**src/rtl/bcd_serial_converter.sv**
```systemverilog
// Serial signed binary-to-BCD converter.
// It uses iterative double-dabble and handles one input bit per clock.
// A two's-complement word is sampled on start. Its magnitude is shifted MSB-first
// into a 10-digit BCD accumulator through a single add-3/shift slice.
// After WIDTH shift cycles, the low DIGITS digits, an overflow flag and the sign
// are published for one DONE cycle. They are then held until the next result.
module bcd_serial_converter #(
    parameter int WIDTH  = 32,
    parameter int DIGITS = 7
) (
    input  logic                  clk,
    input  logic                  rst_n,
    input  logic                  start,
    input  logic [WIDTH-1:0]      value,
    output logic                  busy,
    output logic                  done,
    output logic                  neg,
    output logic                  ovf,
    output logic [4*DIGITS-1:0]   bcd
);

    localparam int ACC_DIGITS = 10;
    localparam int ACC_W      = 4 * ACC_DIGITS;
    localparam int CW         = $clog2(WIDTH);

    typedef enum logic [1:0] {
        IDLE  = 2'd0,
        SHIFT = 2'd1,
        DONE  = 2'd2
    } state_t;

    state_t             state;
    state_t             state_next;
    logic               accept;
    logic [ACC_W-1:0]   acc;
    logic [ACC_W-1:0]   acc_adj;
    logic [ACC_W-1:0]   acc_shift;
    logic [WIDTH-1:0]   mag;
    logic [WIDTH-1:0]   mag_in;
    logic [CW-1:0]      count;
    logic               sign_pend;

    // Unsigned magnitude of the incoming word; the most negative value wraps to 2^(WIDTH-1).
    assign mag_in = value[WIDTH-1] ? (~value + WIDTH'(1)) : value;

    // Double-dabble slice: correct every digit >= 5, then shift the next magnitude bit in.
    always_comb begin
        acc_adj = acc;
        for (int i = 0; i < ACC_DIGITS; i++) begin
            if (acc[4*i +: 4] >= 4'd5) begin
                acc_adj[4*i +: 4] = acc[4*i +: 4] + 4'd3;
            end
        end
        acc_shift = {acc_adj[ACC_W-2:0], mag[WIDTH-1]};
    end

    // Next-state logic; a new request is taken in IDLE or straight out of DONE.
    always_comb begin
        // NOTE: every signal gets a default first so no path leaves it unassigned (no latch).
        state_next = state;
        accept     = 1'b0;
        unique case (state)
            IDLE: begin
                if (start) begin
                    accept     = 1'b1;
                    state_next = SHIFT;
                end
            end
            SHIFT: begin
                if (count == '0) begin
                    state_next = DONE;
                end
            end
            DONE: begin
                if (start) begin
                    accept     = 1'b1;
                    state_next = SHIFT;
                end else begin
                    state_next = IDLE;
                end
            end
            default: state_next = IDLE;
        endcase
    end

    // State register and datapath.
    // Results are loaded on the final shift edge so they are valid throughout DONE.
    always_ff @(posedge clk or negedge rst_n) begin
        if (!rst_n) begin
            state     <= IDLE;
            acc       <= '0;
            mag       <= '0;
            count     <= '0;
            sign_pend <= 1'b0;
            neg       <= 1'b0;
            ovf       <= 1'b0;
            bcd       <= '0;
        end else begin
            // NOTE: non-blocking assignments so every register samples pre-edge values.
            state <= state_next;
            if (accept) begin
                mag       <= mag_in;
                acc       <= '0;
                count     <= CW'(WIDTH - 1);
                sign_pend <= value[WIDTH-1];
            end else if (state == SHIFT) begin
                acc <= acc_shift;
                mag <= {mag[WIDTH-2:0], 1'b0};
                if (count == '0) begin
                    bcd <= acc_shift[4*DIGITS-1:0];
                    ovf <= |(acc_shift >> (4 * DIGITS));
                    neg <= sign_pend;
                end else begin
                    count <= count - CW'(1);
                end
            end
        end
    end

    assign busy = (state != IDLE);
    assign done = (state == DONE);

endmodule

```
**config.mk**
```make
export PLATFORM = ihp-sg13g2
export DESIGN_NAME = bcd_serial_converter
export DESIGN_NICKNAME = d
export VERILOG_FILES = /design/src/rtl/bcd_serial_converter.sv
export SDC_FILE = /design/constraint.sdc
export NUM_CORES = 1
export LEC_CHECK = 0
export BUFFER_PORTS_ARGS = -buffer_cell sg13g2_buf_2
export CORE_ASPECT_RATIO = 1.25
export CORE_MARGIN = 22
export CORE_UTILIZATION = 30
export CTS_CLUSTER_DIAMETER = 50
export DETAILED_ROUTE_END_ITERATION = 7
export PLACE_DENSITY = 0.58
export SETUP_SLACK_MARGIN = 0.15
export SYNTH_ARGS = -nofsm -noshare
export SYNTH_HDL_FRONTEND = slang
export SYNTH_SLANG_ARGS = --single-unit
```
**constraint.sdc**
```tcl
create_clock -name clk -period 1.34 [get_ports clk]
set_input_delay 0.134 -clock clk [delete_from_list [all_inputs] [get_ports clk]]
set_output_delay 0.134 -clock clk [all_outputs]
set_load 0.05 [all_outputs]
```
After elaboration in Yosys (flattened, before gate mapping)
Cells that the tools add are included.
- $add $sub $neg: 12
- multiply operators: 0
- divide/modulo/power cells: 0
- $lt $le $gt $ge: 10
- equality and inequality tests: 5
- shift operators: 0
- multiplexer cells: 24
- bitwise gates (word level): 2
- reductions and logical operators: 9
- operators by type and width (cell ; count):
    two-way mux 32 bit ; 3
    two-way mux 40 bit ; 2
    greater-or-equal comparator 4 x 3 -> 1 bit, second input constant ; 10
    adder 4 x 2 -> 4 bit, second input constant ; 9
    two-way mux 4 bit ; 9
    adder 32 x 1 -> 32 bit, second input constant ; 1
    NOT 32 bit ; 1
    two-way mux 5 bit ; 3
    OR reduction 12 bit ; 1
    != test 2 bit, second input constant ; 3
    one-hot mux 2 bit (3 select lines) ; 1
    logical NOT 5 bit ; 1
    subtractor 5 x 1 -> 5 bit, second input constant ; 1
    two-way mux 2 bit ; 2
    AND reduction 2 bit ; 2
    nonzero test 2 bit ; 2
    adder 3 x 2 -> 3 bit, second input constant ; 1
    two-way mux 1 bit ; 3
    two-way mux 3 bit ; 1
    AND reduction 3 bit ; 1
    == test 2 x 1 -> 1 bit, second input constant ; 1
    == test 2 bit, second input constant ; 1
    logical NOT 2 bit ; 1
    OR reduction 2 bit ; 1
    NOT 1 bit ; 1
- register bits: 110
- latch bits: 0
- bits in writable memories: 0
- ROM bits: 0
- bits of input ports: 35
- output and inout port bits: 32
- logic and storage cells: 70
- memories kept: 0

Longest topological paths before layout
Gate-level depths: netlist of the first run.
- depth after elaboration: 5
- gate-level depth with buffers: 9
- mapped depth without buffers: 5

Least setup slack after synthesis of the first run
No wires, ideal clock.
- kind: input -> register
- from: input value[9]
- to: register mag[16]
- data arrival time: 997 ps
- slack: 215 ps
- stages on the path: 6
- path buffers: 2
- cells stage by stage: or4_2 > buf_2 > buf_2 > nor4_1 > mux2_1 > o21ai_1
- longest elaborated chain between the ends: 4
- RTL lines (what ; RTL line ; RTL):
    start, declared ; 14 ; input logic [WIDTH-1:0] value,
    NOT 32 bit ; 44 ; assign mag_in = value[WIDTH-1] ? (~value + WIDTH'(1)) : value;
    adder 32 x 1 -> 32 bit ; 44 ;
    two-way mux 32 bit ; 44 ;
    two-way mux 32 bit ; 101 ; if (accept) begin
    end signal, assigned ; 102 ; mag <= mag_in;
    end signal, assigned ; 108 ; mag <= {mag[WIDTH-2:0], 1'b0};
    end, declared ; 38 ; logic [WIDTH-1:0] mag;
No other way between the ends.
A chain may end at the register's enable or synchronous reset.

Final worst setup path of the first run
- from: register count[0]
- to: register bcd[15]
- longest elaborated chain between the ends: 2
- RTL lines (what ; RTL line ; RTL):
    start, declared ; 40 ; logic [CW-1:0] count;
    start signal, assigned ; 104 ; count <= CW'(WIDTH - 1);
    start signal, assigned ; 114 ; count <= count - CW'(1);
    logical NOT 5 bit ; 109 ; if (count == '0) begin
    AND reduction 3 bit (no source line) ; - ;
    end signal, assigned ; 110 ; bcd <= acc_shift[4*DIGITS-1:0];
    end, declared ; 19 ; output logic [4*DIGITS-1:0] bcd
No other way between the ends.

==> results of run 1 <==
==> final cells by class <==
type	count	area [um2]
clock buffer	17	749
clock inverter	2	10.9
fill	2362	23400
inverter	35	192
multi-input combinational	474	4760
sequential	110	5390
timing repair buffer	161	1360
==> placed cells by master (no fill, tap or decap) <==
| master | count |
|---|---|
| o21ai_1 | 117 |
| mux2_1 | 21 |
| nor3_2 | 3 |
| nand4_1 | 10 |
| nor4_1 | 11 |
| a21oi_1 | 17 |
| buf_4 | 2 |
| or2_2 | 1 |
| and4_1 | 1 |
| dfrbpq_1 | 109 |
| a221oi_1 | 6 |
| xor2_1 | 11 |
| nand2_1 | 88 |
| nor4_2 | 4 |
| nor3_1 | 29 |
| xnor2_1 | 11 |
| dfrbpq_2 | 1 |
| a21o_1 | 6 |
| nand2b_1 | 6 |
| mux2_2 | 1 |
| or2_1 | 7 |
| buf_16 | 16 |
| and3_1 | 3 |
| or4_2 | 2 |
| or3_2 | 1 |
| nand3_1 | 14 |
| and2_1 | 2 |
| inv_2 | 1 |
| buf_2 | 91 |
| or3_1 | 7 |
| nor2_1 | 34 |
| a22oi_1 | 43 |
| buf_8 | 2 |
| buf_1 | 67 |
| or4_1 | 7 |
| nor2b_1 | 7 |
| nand3b_1 | 4 |
| inv_1 | 36 |
==> repair_timing <==
item | in CTS | in global routing
setup endpoints to repair | 20 | 67
setup buffers | 0 | 2
pin swaps | 0 | 2
gates resized for setup | 3 | 14
==> layer usage <==
metal	global-route usage [%]	up-vias	part of all wire [%]
Metal2	13.0	2284	54
Metal1	-	2714	-
Metal5	0	-	0
Metal3	8.30	57	45
Metal4	0	0	1.0
==> cell families after synthesis <==
kind of cell / Yosys count
compound gates: 189
flops: 110
buf+inv: 98
xor+xnor: 22
simple gates: 241
mux: 22
==> final timing paths <==
path                       slack, ns  cells past startpoint  endpoint
max                             0.23                      5   bcd[15]
min                             0.05                      3   mag[23]
max reg2reg                     0.23                      5   bcd[15]
min reg2reg                     0.28                      2    bcd[6]
max in group asynchronous       0.81                      3   acc[10]
min in group asynchronous       0.07                      1   mag[22]
==> worst register-to-register path: cells and delay by family (launching register included) <==
family                 cells  stage delay [ns]
AND/OR/NAND/NOR            2             0.41
flip-flops                 1             0.21
buffers and inverters      2             0.19
multiplexers               1             0.19
==> cell usage after synthesis, types with 7 or more instances <==
library cell	count	share of area, %
a21oi_1	17	1.4
or3_1	8	0.94
xor2_1	11	1.5
nor2b_1	7	0.59
nor4_1	11	1.1
nor2_1	34	2.3
inv_1	35	1.8
or4_1	7	0.94
dfrbpq_1	110	50
buf_2	16	1.3
o21ai_1	117	9.8
buf_1	45	3.0
nand2_1	88	5.9
mux2_1	21	3.5
nor3_1	32	2.7
a22oi_1	43	4.3
nand4_1	10	1.0
nand3_1	14	1.2
xnor2_1	11	1.5
or2_1	7	0.59
==> flip-flops by register name, summed over array words and instances, names as in the netlist <==
| register | count |
|---|---|
| acc | 40 |
| bcd | 28 |
| count | 5 |
| mag | 32 |
| neg | 1 |
| ovf | 1 |
| sign_pend | 1 |
| state | 2 |
==> report_power, final <==
part | internal, mW | total (mW) | switching [mW]
sequential | 6.51 | 7.30 | 0.789
combinational | 1.69 | 4.34 | 2.66
clock | 1.79 | 2.72 | 0.930
==> impl_metrics.tcl, run 1 <==
set metrics [dict create \
    status "finished with violations" \
    violations "max-fanout violations" \
    max-slew-margin-rel_pct 90.3 \
    clockRootBuffer "buf_8" \
    metal2Wirelength_um 11100 \
    synth-xor-area-share_pct 2.95 \
    crit_fanout 7 \
    grt_start_max_net_pins 17 \
    grt-ovfl-total 0 \
    hold_violations 0 \
    dp_slack_ns 0.0202 \
    final_core_util_pct 34.8 \
    wl_metal4_um 213 \
    place.gp.congestion 0.515 \
    instances_no_fill 799 \
    die-area_mm2 0.0548 \
    timing.final.crit_share_pct 82.9 \
    cts_tree "built" \
    rows 56 \
    cp.arrival_ns 1.29 \
    setup_viol 0 \
    hold_ws_ns 0.0496 \
    cts_buffers 17 \
    vias 5055 \
    final.setup.tns_ns 0 \
    finalCriticalPeriod_ns 1.11 \
    insertion_delay_ns 0.30 \
    synth_seq_cells 110 \
    drc 0 \
    grt_pass1_vias 5249 \
    synthSimpleGateAreaFrac_pct 20.0 \
    clkTransAtPathRegs_ns 0.03 \
    hold_buffers 0 \
    design_area_mm2 0.0125 \
    nWellTaps 0 \
    critPathKind "flip-flop to flip-flop" \
    antenna_found_initial 0 \
    avgSynthCellArea_um2 15.9 \
    core_mm2 0.0359 \
    synth_compound_area_share_pct 17.1 \
    r2r_start "count[0]" \
    synth-main-ff-cell "dfrbpq_1" \
    finClkSkew_ns 0.00369 \
    cp.required_ns 1.52 \
    fp.dieW_um 214 \
    routed_via_density 6.33 \
    critPathCaptureType "flip-flop" \
    critPathBufInv 2 \
    clk_path_buf_depth 2 \
    route.metal3.wl_um 9270 \
    drive_gt1_share_pct 15.6 \
    grt_use_total_pct 5.20 \
    cp_slowest_cell "or3_2" \
    hp-class "input port to flip-flop" \
    fmax_ghz 0.900 \
    muxShareOfSynthArea_pct 3.70 \
    synth_comb_area_leader "simple AND/OR/NAND/NOR gates" \
    grt_pass1_wl_um 33400 \
    peakVddDrop_v 0.00887 \
    path_cells "or3_1 -> or3_2 -> buf_1 -> inv_2 -> mux2_1" \
    die_h_um 256 \
    crit_family "simple AND/OR/NAND/NOR gates" \
    power.density_mw_per_mm2 1150 \
    slowest_delay_ns 0.22 \
    drt_iter0_markers 233 \
    drt_pre_antenna_iters 4 \
    setup_slack_ns 0.229 \
    numPortBuffers 66 \
    place_inst 778 \
    netlist_area_mm2 0.0108 \
    seq_area_frac_synth_pct 49.8 \
    syn_inst 682 \
    worstHoldStart "value[23]" \
    n_antenna_cell 0 \
    power_mw 14.4 \
    post-dp-hpwl_um 15900 \
    drv_fanout 1 \
    start_util_pct 30.2 \
    p_leak_nw 1520 \
    yosysUniqueCellTypes 33 \
    dpl_cell_area_mm2 0.0116 \
    io_pins 67 \
    cts_sinks 110 \
    fin_nets 834 \
    area_delta_synth_final_pct 15.2 \
    htree_levels 4 \
    ant_nets 0 \
    cp-start-kind "flip-flop" \
    syn-num-nets 717 \
    wl_per_cell_um 25.8 \
    finalWirelength_um 20600 \
    startpoint "count[0]" \
    rsz0062_at_grt "true" \
    yosysWarnings 1 \
    drv_cap 0 \
    tightest_slew_ns 0.242 \
    slew_viol_final 0 \
]
(Power assumes the default switching activity.)
==> run 2: changes to the inputs <==
- PLACE_DENSITY: 0.58 -> 0.59
- clock period: 1.34 -> 0.9 ns (I/O delays scaled with it)
==> run 2 against run 1 <==
- the run ends with max-fanout violations, negative setup slack unresolved
- sequential share of layout area is 7.1 points lower
- global-route usage is 0.052 points higher
- die area is the same
- worst setup slack worse by 0.34 ns
- final area up 20%
- critical path depth up 2
- hold slack worse by 0.0087 ns
- largest cell class unchanged
==> impl_metrics.tcl, run 2 (synthesis gave the netlist of run 1 again) <==
set metrics [dict create \
    status "finished with violations" \
    violations "max-fanout violations, negative setup slack" \
    p_leak_nw 1430 \
    dp_slack_ns -0.348 \
    max-slew-margin-rel_pct 90.5 \
    endpoint "mag[15]" \
    reg2reg_depth 7 \
    power.density_mw_per_mm2 1610 \
    rsz0062_at_grt "true" \
    grt-ovfl-total 0 \
    finalWirelength_um 21300 \
    cp.arrival_ns 1.19 \
    design_area_mm2 0.0150 \
    path_cells "buf_1 -> nand2b_1 -> buf_8 -> buf_4 -> buf_8 -> or4_1 -> nand4_1" \
    area_delta_synth_final_pct 38.8 \
    numPortBuffers 66 \
    drt_pre_antenna_iters 4 \
    cts_sinks 110 \
    critPathCaptureType "flip-flop" \
    multi_input_area_mm2 0.00503 \
    crit_fanout 8 \
    crit_family "buffers and inverters" \
    insertion_delay_ns 0.30 \
    finalCriticalPeriod_ns 1.01 \
    pwr-share-clk_pct 16.7 \
    startpoint "state[0]" \
    slew_viol_final 0 \
    swShare_pct 29.1 \
    final_core_util_pct 41.9 \
    timing.final.crit_share_pct 112 \
    post-dp-hpwl_um 16600 \
    antenna_found_initial 0 \
    r2r_start "state[0]" \
    fin_nets 945 \
    die-area_mm2 0.0548 \
    setup_viol 101 \
    routed_via_density 5.91 \
    drv_cap 0 \
    regArea_mm2 0.00543 \
    cts_tree "built" \
    clockRootBuffer "buf_8" \
    finClkSkew_ns 0.00889 \
    htree_levels 4 \
    cp-start-kind "flip-flop" \
    cts_buffers 17 \
    rows 56 \
    vias 5380 \
    critPathKind "flip-flop to flip-flop" \
    drv_fanout 1 \
    io_pins 67 \
    peakVddDrop_v 0.0330 \
    die_h_um 256 \
    grt_pass1_wl_um 33700 \
    fp.dieW_um 214 \
    hold_violations 0 \
    core_mm2 0.0359 \
    final_common_cell "buf_1" \
    cp.required_ns 1.08 \
    power_frac_comb_pct 38.6 \
    nWellTaps 0 \
    grt_use_total_pct 5.25 \
    hp-class "input port to flip-flop" \
    wl_per_cell_um 23.4 \
    critPathBufInv 4 \
    power.internal_mw 17.1 \
    ant_nets 0 \
    clkTransAtPathRegs_ns 0.03 \
    top_regs "acc x40, mag x32, bcd x28" \
    sequentialPowerShare_pct 44.7 \
    clk_path_buf_depth 2 \
    drive_gt1_share_pct 28.0 \
    tightest_slew_ns 0.239 \
    cp_slowest_cell "dfrbpq_2" \
    drc 0 \
    n_antenna_cell 0 \
    regMostFlops "acc" \
    drt_iter0_markers 237 \
    start_util_pct 30.2 \
    r2r-end "mag[15]" \
    final_cell_mix "buf_1 (123), o21ai_1 (117), dfrbpq_1 (88), buf_8 (61), buf_2 (58)" \
    fillers 2160 \
    slowest_delay_ns 0.20 \
    grt_pass1_vias 5442 \
    largest_reg_flops 40 \
    setup_slack_ns -0.112 \
    grt_start_max_net_pins 17 \
    crit_path_frequent_cell "buf_8" \
    place.gp.congestion 0.513 \
    r2r_slack_ns -0.11 \
    fmax_ghz 0.988 \
    p_switching_mw 7.02 \
    crit_cells 7 \
    dpl_cell_area_mm2 0.0130 \
]
[run 2: changes by cell type in the layout (fill, tap and decap cells not counted), moves of 5 or more]
| cell | change |
|---|---|
| buf_8 | +59 |
| buf_2 | -33 |
| dfrbpq_2 | +21 |
| nor3_2 | +9 |
| buf_1 | +56 |
| dfrbpq_1 | -21 |
| nor4_2 | +5 |
| buf_16 | +10 |
| nand2_1 | -34 |
| nand2_2 | +34 |
| nor3_1 | -9 |
| buf_4 | +18 |
| nor4_1 | -5 |
[run 2: tightest hold or removal path, cell delays in order]
cell and delay [ns]:
buf_2 0.08, nor4_2 0.05, a21o_1 0.07
[run 2: worst min path at each step]
stage,startpoint,end,cells past startpoint
floorplan,rst_n,acc[0],0
finish,value[29],mag[31],3
CTS,value[29],mag[31],3
detailed placement,bcd[3],bcd[3],2
global placement,bcd[10],bcd[10],2
global route,value[29],mag[31],3
[run 2: timing repair]
item	CTS	global route
endpoints found under the hold margin	1	0
resized for setup	102	57
pin swaps	18	14
hold buffers	1	0
endpoints found under the setup margin	141	140
setup buffers	9	7
[run 2: power groups by stage]
stage	logic [mW]	registers [mW]	clock network [mW]
after floorplan	5.29	11.3	0
after global routing	10.2	11.0	4.30
after global placement	7.75	10.7	0
after detailed placement	7.85	10.7	0
final	9.32	10.8	4.03
after CTS	8.97	10.7	4.12
[run 2: per-stage QoR]
step | total power, mW | TNS, ns | instances | hold WS (ns)
6_report | 24.2 | -5.55 | 910 | 0.0409
3_5_place_dp | 18.5 | -13.57 | 874 | 0.275
3_3_place_gp | 18.4 | -12.38 | 874 | 0.271
5_1_grt | 25.5 | -12.33 | 910 | 0.0419
4_1_cts | 23.8 | -6.66 | 903 | 0.0318
2_1_floorplan | 16.6 | -3.82 | 682 | 0.187
[run 2: layer usage]
metal   global-route usage, %  up-vias  wire, um
Metal1                      -     2938         -
Metal2                   13.2     2379     11700
Metal3                   8.33       61      9310
Metal4                      0        2       340
Metal5                      0        -         4
[run 2: cell type report]
cell class / instances / area share [%]
Sequential cell: 110 / 36.1
Clock buffer: 17 / 4.99
Timing Repair Buffer: 272 / 23.9
Inverter: 35 / 1.35
Multi-Input combinational cell: 474 / 33.5
Clock inverter: 2 / 0.0725
==> run 3: changes to the inputs <==
- PLACE_DENSITY: 0.59 -> 0.48
- TNS_END_PERCENT: default -> 20
==> run 3 against run 2 <==
- the run still ends with max-fanout violations, negative setup slack unresolved
- clock-buffer cell count is the same
- sequential share of layout area grew 0.76 points
- utilization shrank 1.1 points
- final area shrank 2.7%
- die area is the same
- maximum frequency grew 0.86%
- power is essentially flat
- via count grew 2.1%
- final cell count shrank 1.5%
- largest cell class unchanged
==> impl_metrics.tcl, run 3 (synthesis gave the netlist of run 1 again) <==
set metrics [dict create \
    setup_viol 100 \
    wl_per_cell_um 24.9 \
    final_common_cell "o21ai_1" \
    finalCriticalPeriod_ns 1.00 \
    grt_start_max_net_pins 17 \
    fmax_ghz 0.997 \
    slew_viol_final 0 \
    design_area_mm2 0.0146 \
    r2r-end "bcd[12]" \
    max-slew-margin-rel_pct 91.2 \
    crit_path_frequent_cell "buf_8" \
    reg2reg_depth 5 \
    r2r_start "count[2]" \
    wl_metal4_um 392 \
    rsz0062_at_grt "true" \
    metal2Wirelength_um 11900 \
    vias 5491 \
    final.setup.tns_ns -4.65 \
    slowest_delay_ns 0.22 \
    numPortBuffers 66 \
    rows 56 \
    grt_pass1_wl_um 36400 \
    violations "max-fanout violations, negative setup slack" \
    drv_cap 0 \
    cp.required_ns 1.08 \
    critPathCaptureType "flip-flop" \
    critPathKind "flip-flop to flip-flop" \
    largest_reg_flops 40 \
    fp.dieW_um 214 \
    drc 0 \
    cp-start-kind "flip-flop" \
    core_mm2 0.0359 \
    fin_nets 931 \
    drt_iter0_markers 271 \
    finalWirelength_um 22300 \
    htree_levels 4 \
    power_mw 24.1 \
    multi_input_area_mm2 0.00497 \
    grt_use_total_pct 5.61 \
    setup_slack_ns -0.103 \
    die_h_um 256 \
    hp-class "input port to flip-flop" \
    cts_sinks 110 \
    io_pins 67 \
    final_cell_mix "o21ai_1 (117), buf_1 (112), dfrbpq_1 (106), buf_2 (73), nand2_1 (64)" \
    route.metal3.wl_um 10100 \
    ant_nets 0 \
    r2r_slack_ns -0.10 \
    hold_buffers 0 \
    instances_no_fill 896 \
    regMostFlops "acc" \
    crit_fanout 7 \
    cts_tree "built" \
    peakVddDrop_v 0.0285 \
    top_regs "acc x40, mag x32, bcd x28" \
    place_inst 868 \
    hold_violations 0 \
    insertion_delay_ns 0.29 \
    fillers 2171 \
    dpl_cell_area_mm2 0.0127 \
    area_delta_synth_final_pct 35.1 \
    timing.final.crit_share_pct 111 \
    hold_ws_ns 0.0331 \
    grt-ovfl-total 0 \
    dp_slack_ns -0.367 \
    status "finished with violations" \
    start_util_pct 30.2 \
    p_leak_nw 1440 \
    n_antenna_cell 0 \
    post-dp-hpwl_um 17200 \
    cp.arrival_ns 1.18 \
    min_to "mag[30]" \
    grt_pass1_vias 5689 \
    worstHoldStart "value[30]" \
    min_path_cells 3 \
    cp_slowest_cell "or3_2" \
    drive_gt1_share_pct 24.8 \
    drt_pre_antenna_iters 4 \
    tightest_slew_ns 0.220 \
    nWellTaps 0 \
    finClkSkew_ns 0.00373 \
    final_core_util_pct 40.8 \
    place.gp.congestion 0.532 \
    regArea_mm2 0.00540 \
    cts_buffers 17 \
    power.density_mw_per_mm2 1650 \
    path_cells "or3_1 -> or3_2 -> buf_8 -> buf_8 -> mux2_1" \
    die-area_mm2 0.0548 \
    clkTransAtPathRegs_ns 0.03 \
    clk_path_buf_depth 2 \
    drv_fanout 1 \
    routed_via_density 6.13 \
    clockRootBuffer "buf_8" \
    antenna_found_initial 0 \
]
run 3: cell count changes in the layout (fill, tap and decap cells not counted), moves of 2 or more:
| cell | change |
|---|---|
| nand2_1 | +10 |
| nand2_2 | -10 |
| nor3_2 | -3 |
| dfrbpq_2 | -18 |
| dfrbpq_1 | +18 |
| buf_8 | -16 |
| nor2_2 | -2 |
| buf_4 | -2 |
| buf_1 | -11 |
| buf_2 | +15 |
| nor2_1 | +2 |
| nor3_1 | +3 |
run 3: what timing repair did:
| action | 4_1_cts | 5_1_grt |
|---|---|---|
| pin swaps | 28 | 30 |
| setup buffers | 6 | 3 |
| endpoints found under the hold margin | 0 | 0 |
| resized for setup | 79 | 69 |
| setup endpoints to repair | 122 | 142 |
run 3: how the worst max path moves through the flow:
stage | startpoint | end | slack, ns | depth (start not counted)
after floorplan | value[0] | mag[25] | -0.17 | 6
after global placement | value[0] | mag[25] | -0.34 | 7
after detailed placement | value[0] | mag[25] | -0.37 | 7
after CTS | count[2] | bcd[0] | -0.12 | 5
after global routing | count[2] | bcd[12] | -0.17 | 5
final | count[2] | bcd[12] | -0.10 | 5
run 3: cell type report:
cell class / instances / area share [%]
clock buffers: 17 / 5.13
clock inverters: 2 / 0.0745
inverters: 35 / 1.51
multi-input cells: 474 / 34.0
flip-flops and latches: 110 / 36.9
repair buffers: 258 / 22.4
run 3: per-layer routing:
metal   global-route usage [%]  up-vias  part of all wire, %
Metal1                       -     2912                    -
Metal2                    13.9     2500                   53
Metal3                    9.01       77                   45
Metal4                       0        2                  1.8
Metal5                       0        -                0.022
run 3: worst max-delay path: cells and delay by family, from the launching register on:
family	cells	cell delay, ns
buf+inv	2	0.22
flops	1	0.17
simple gates	2	0.38
mux	1	0.12
run 3: power by group:
part	total (mW)	internal, mW	switching (mW)
combinational	9.38	4.63	4.75
clock	4.06	2.67	1.39
sequential	10.7	9.70	1.01
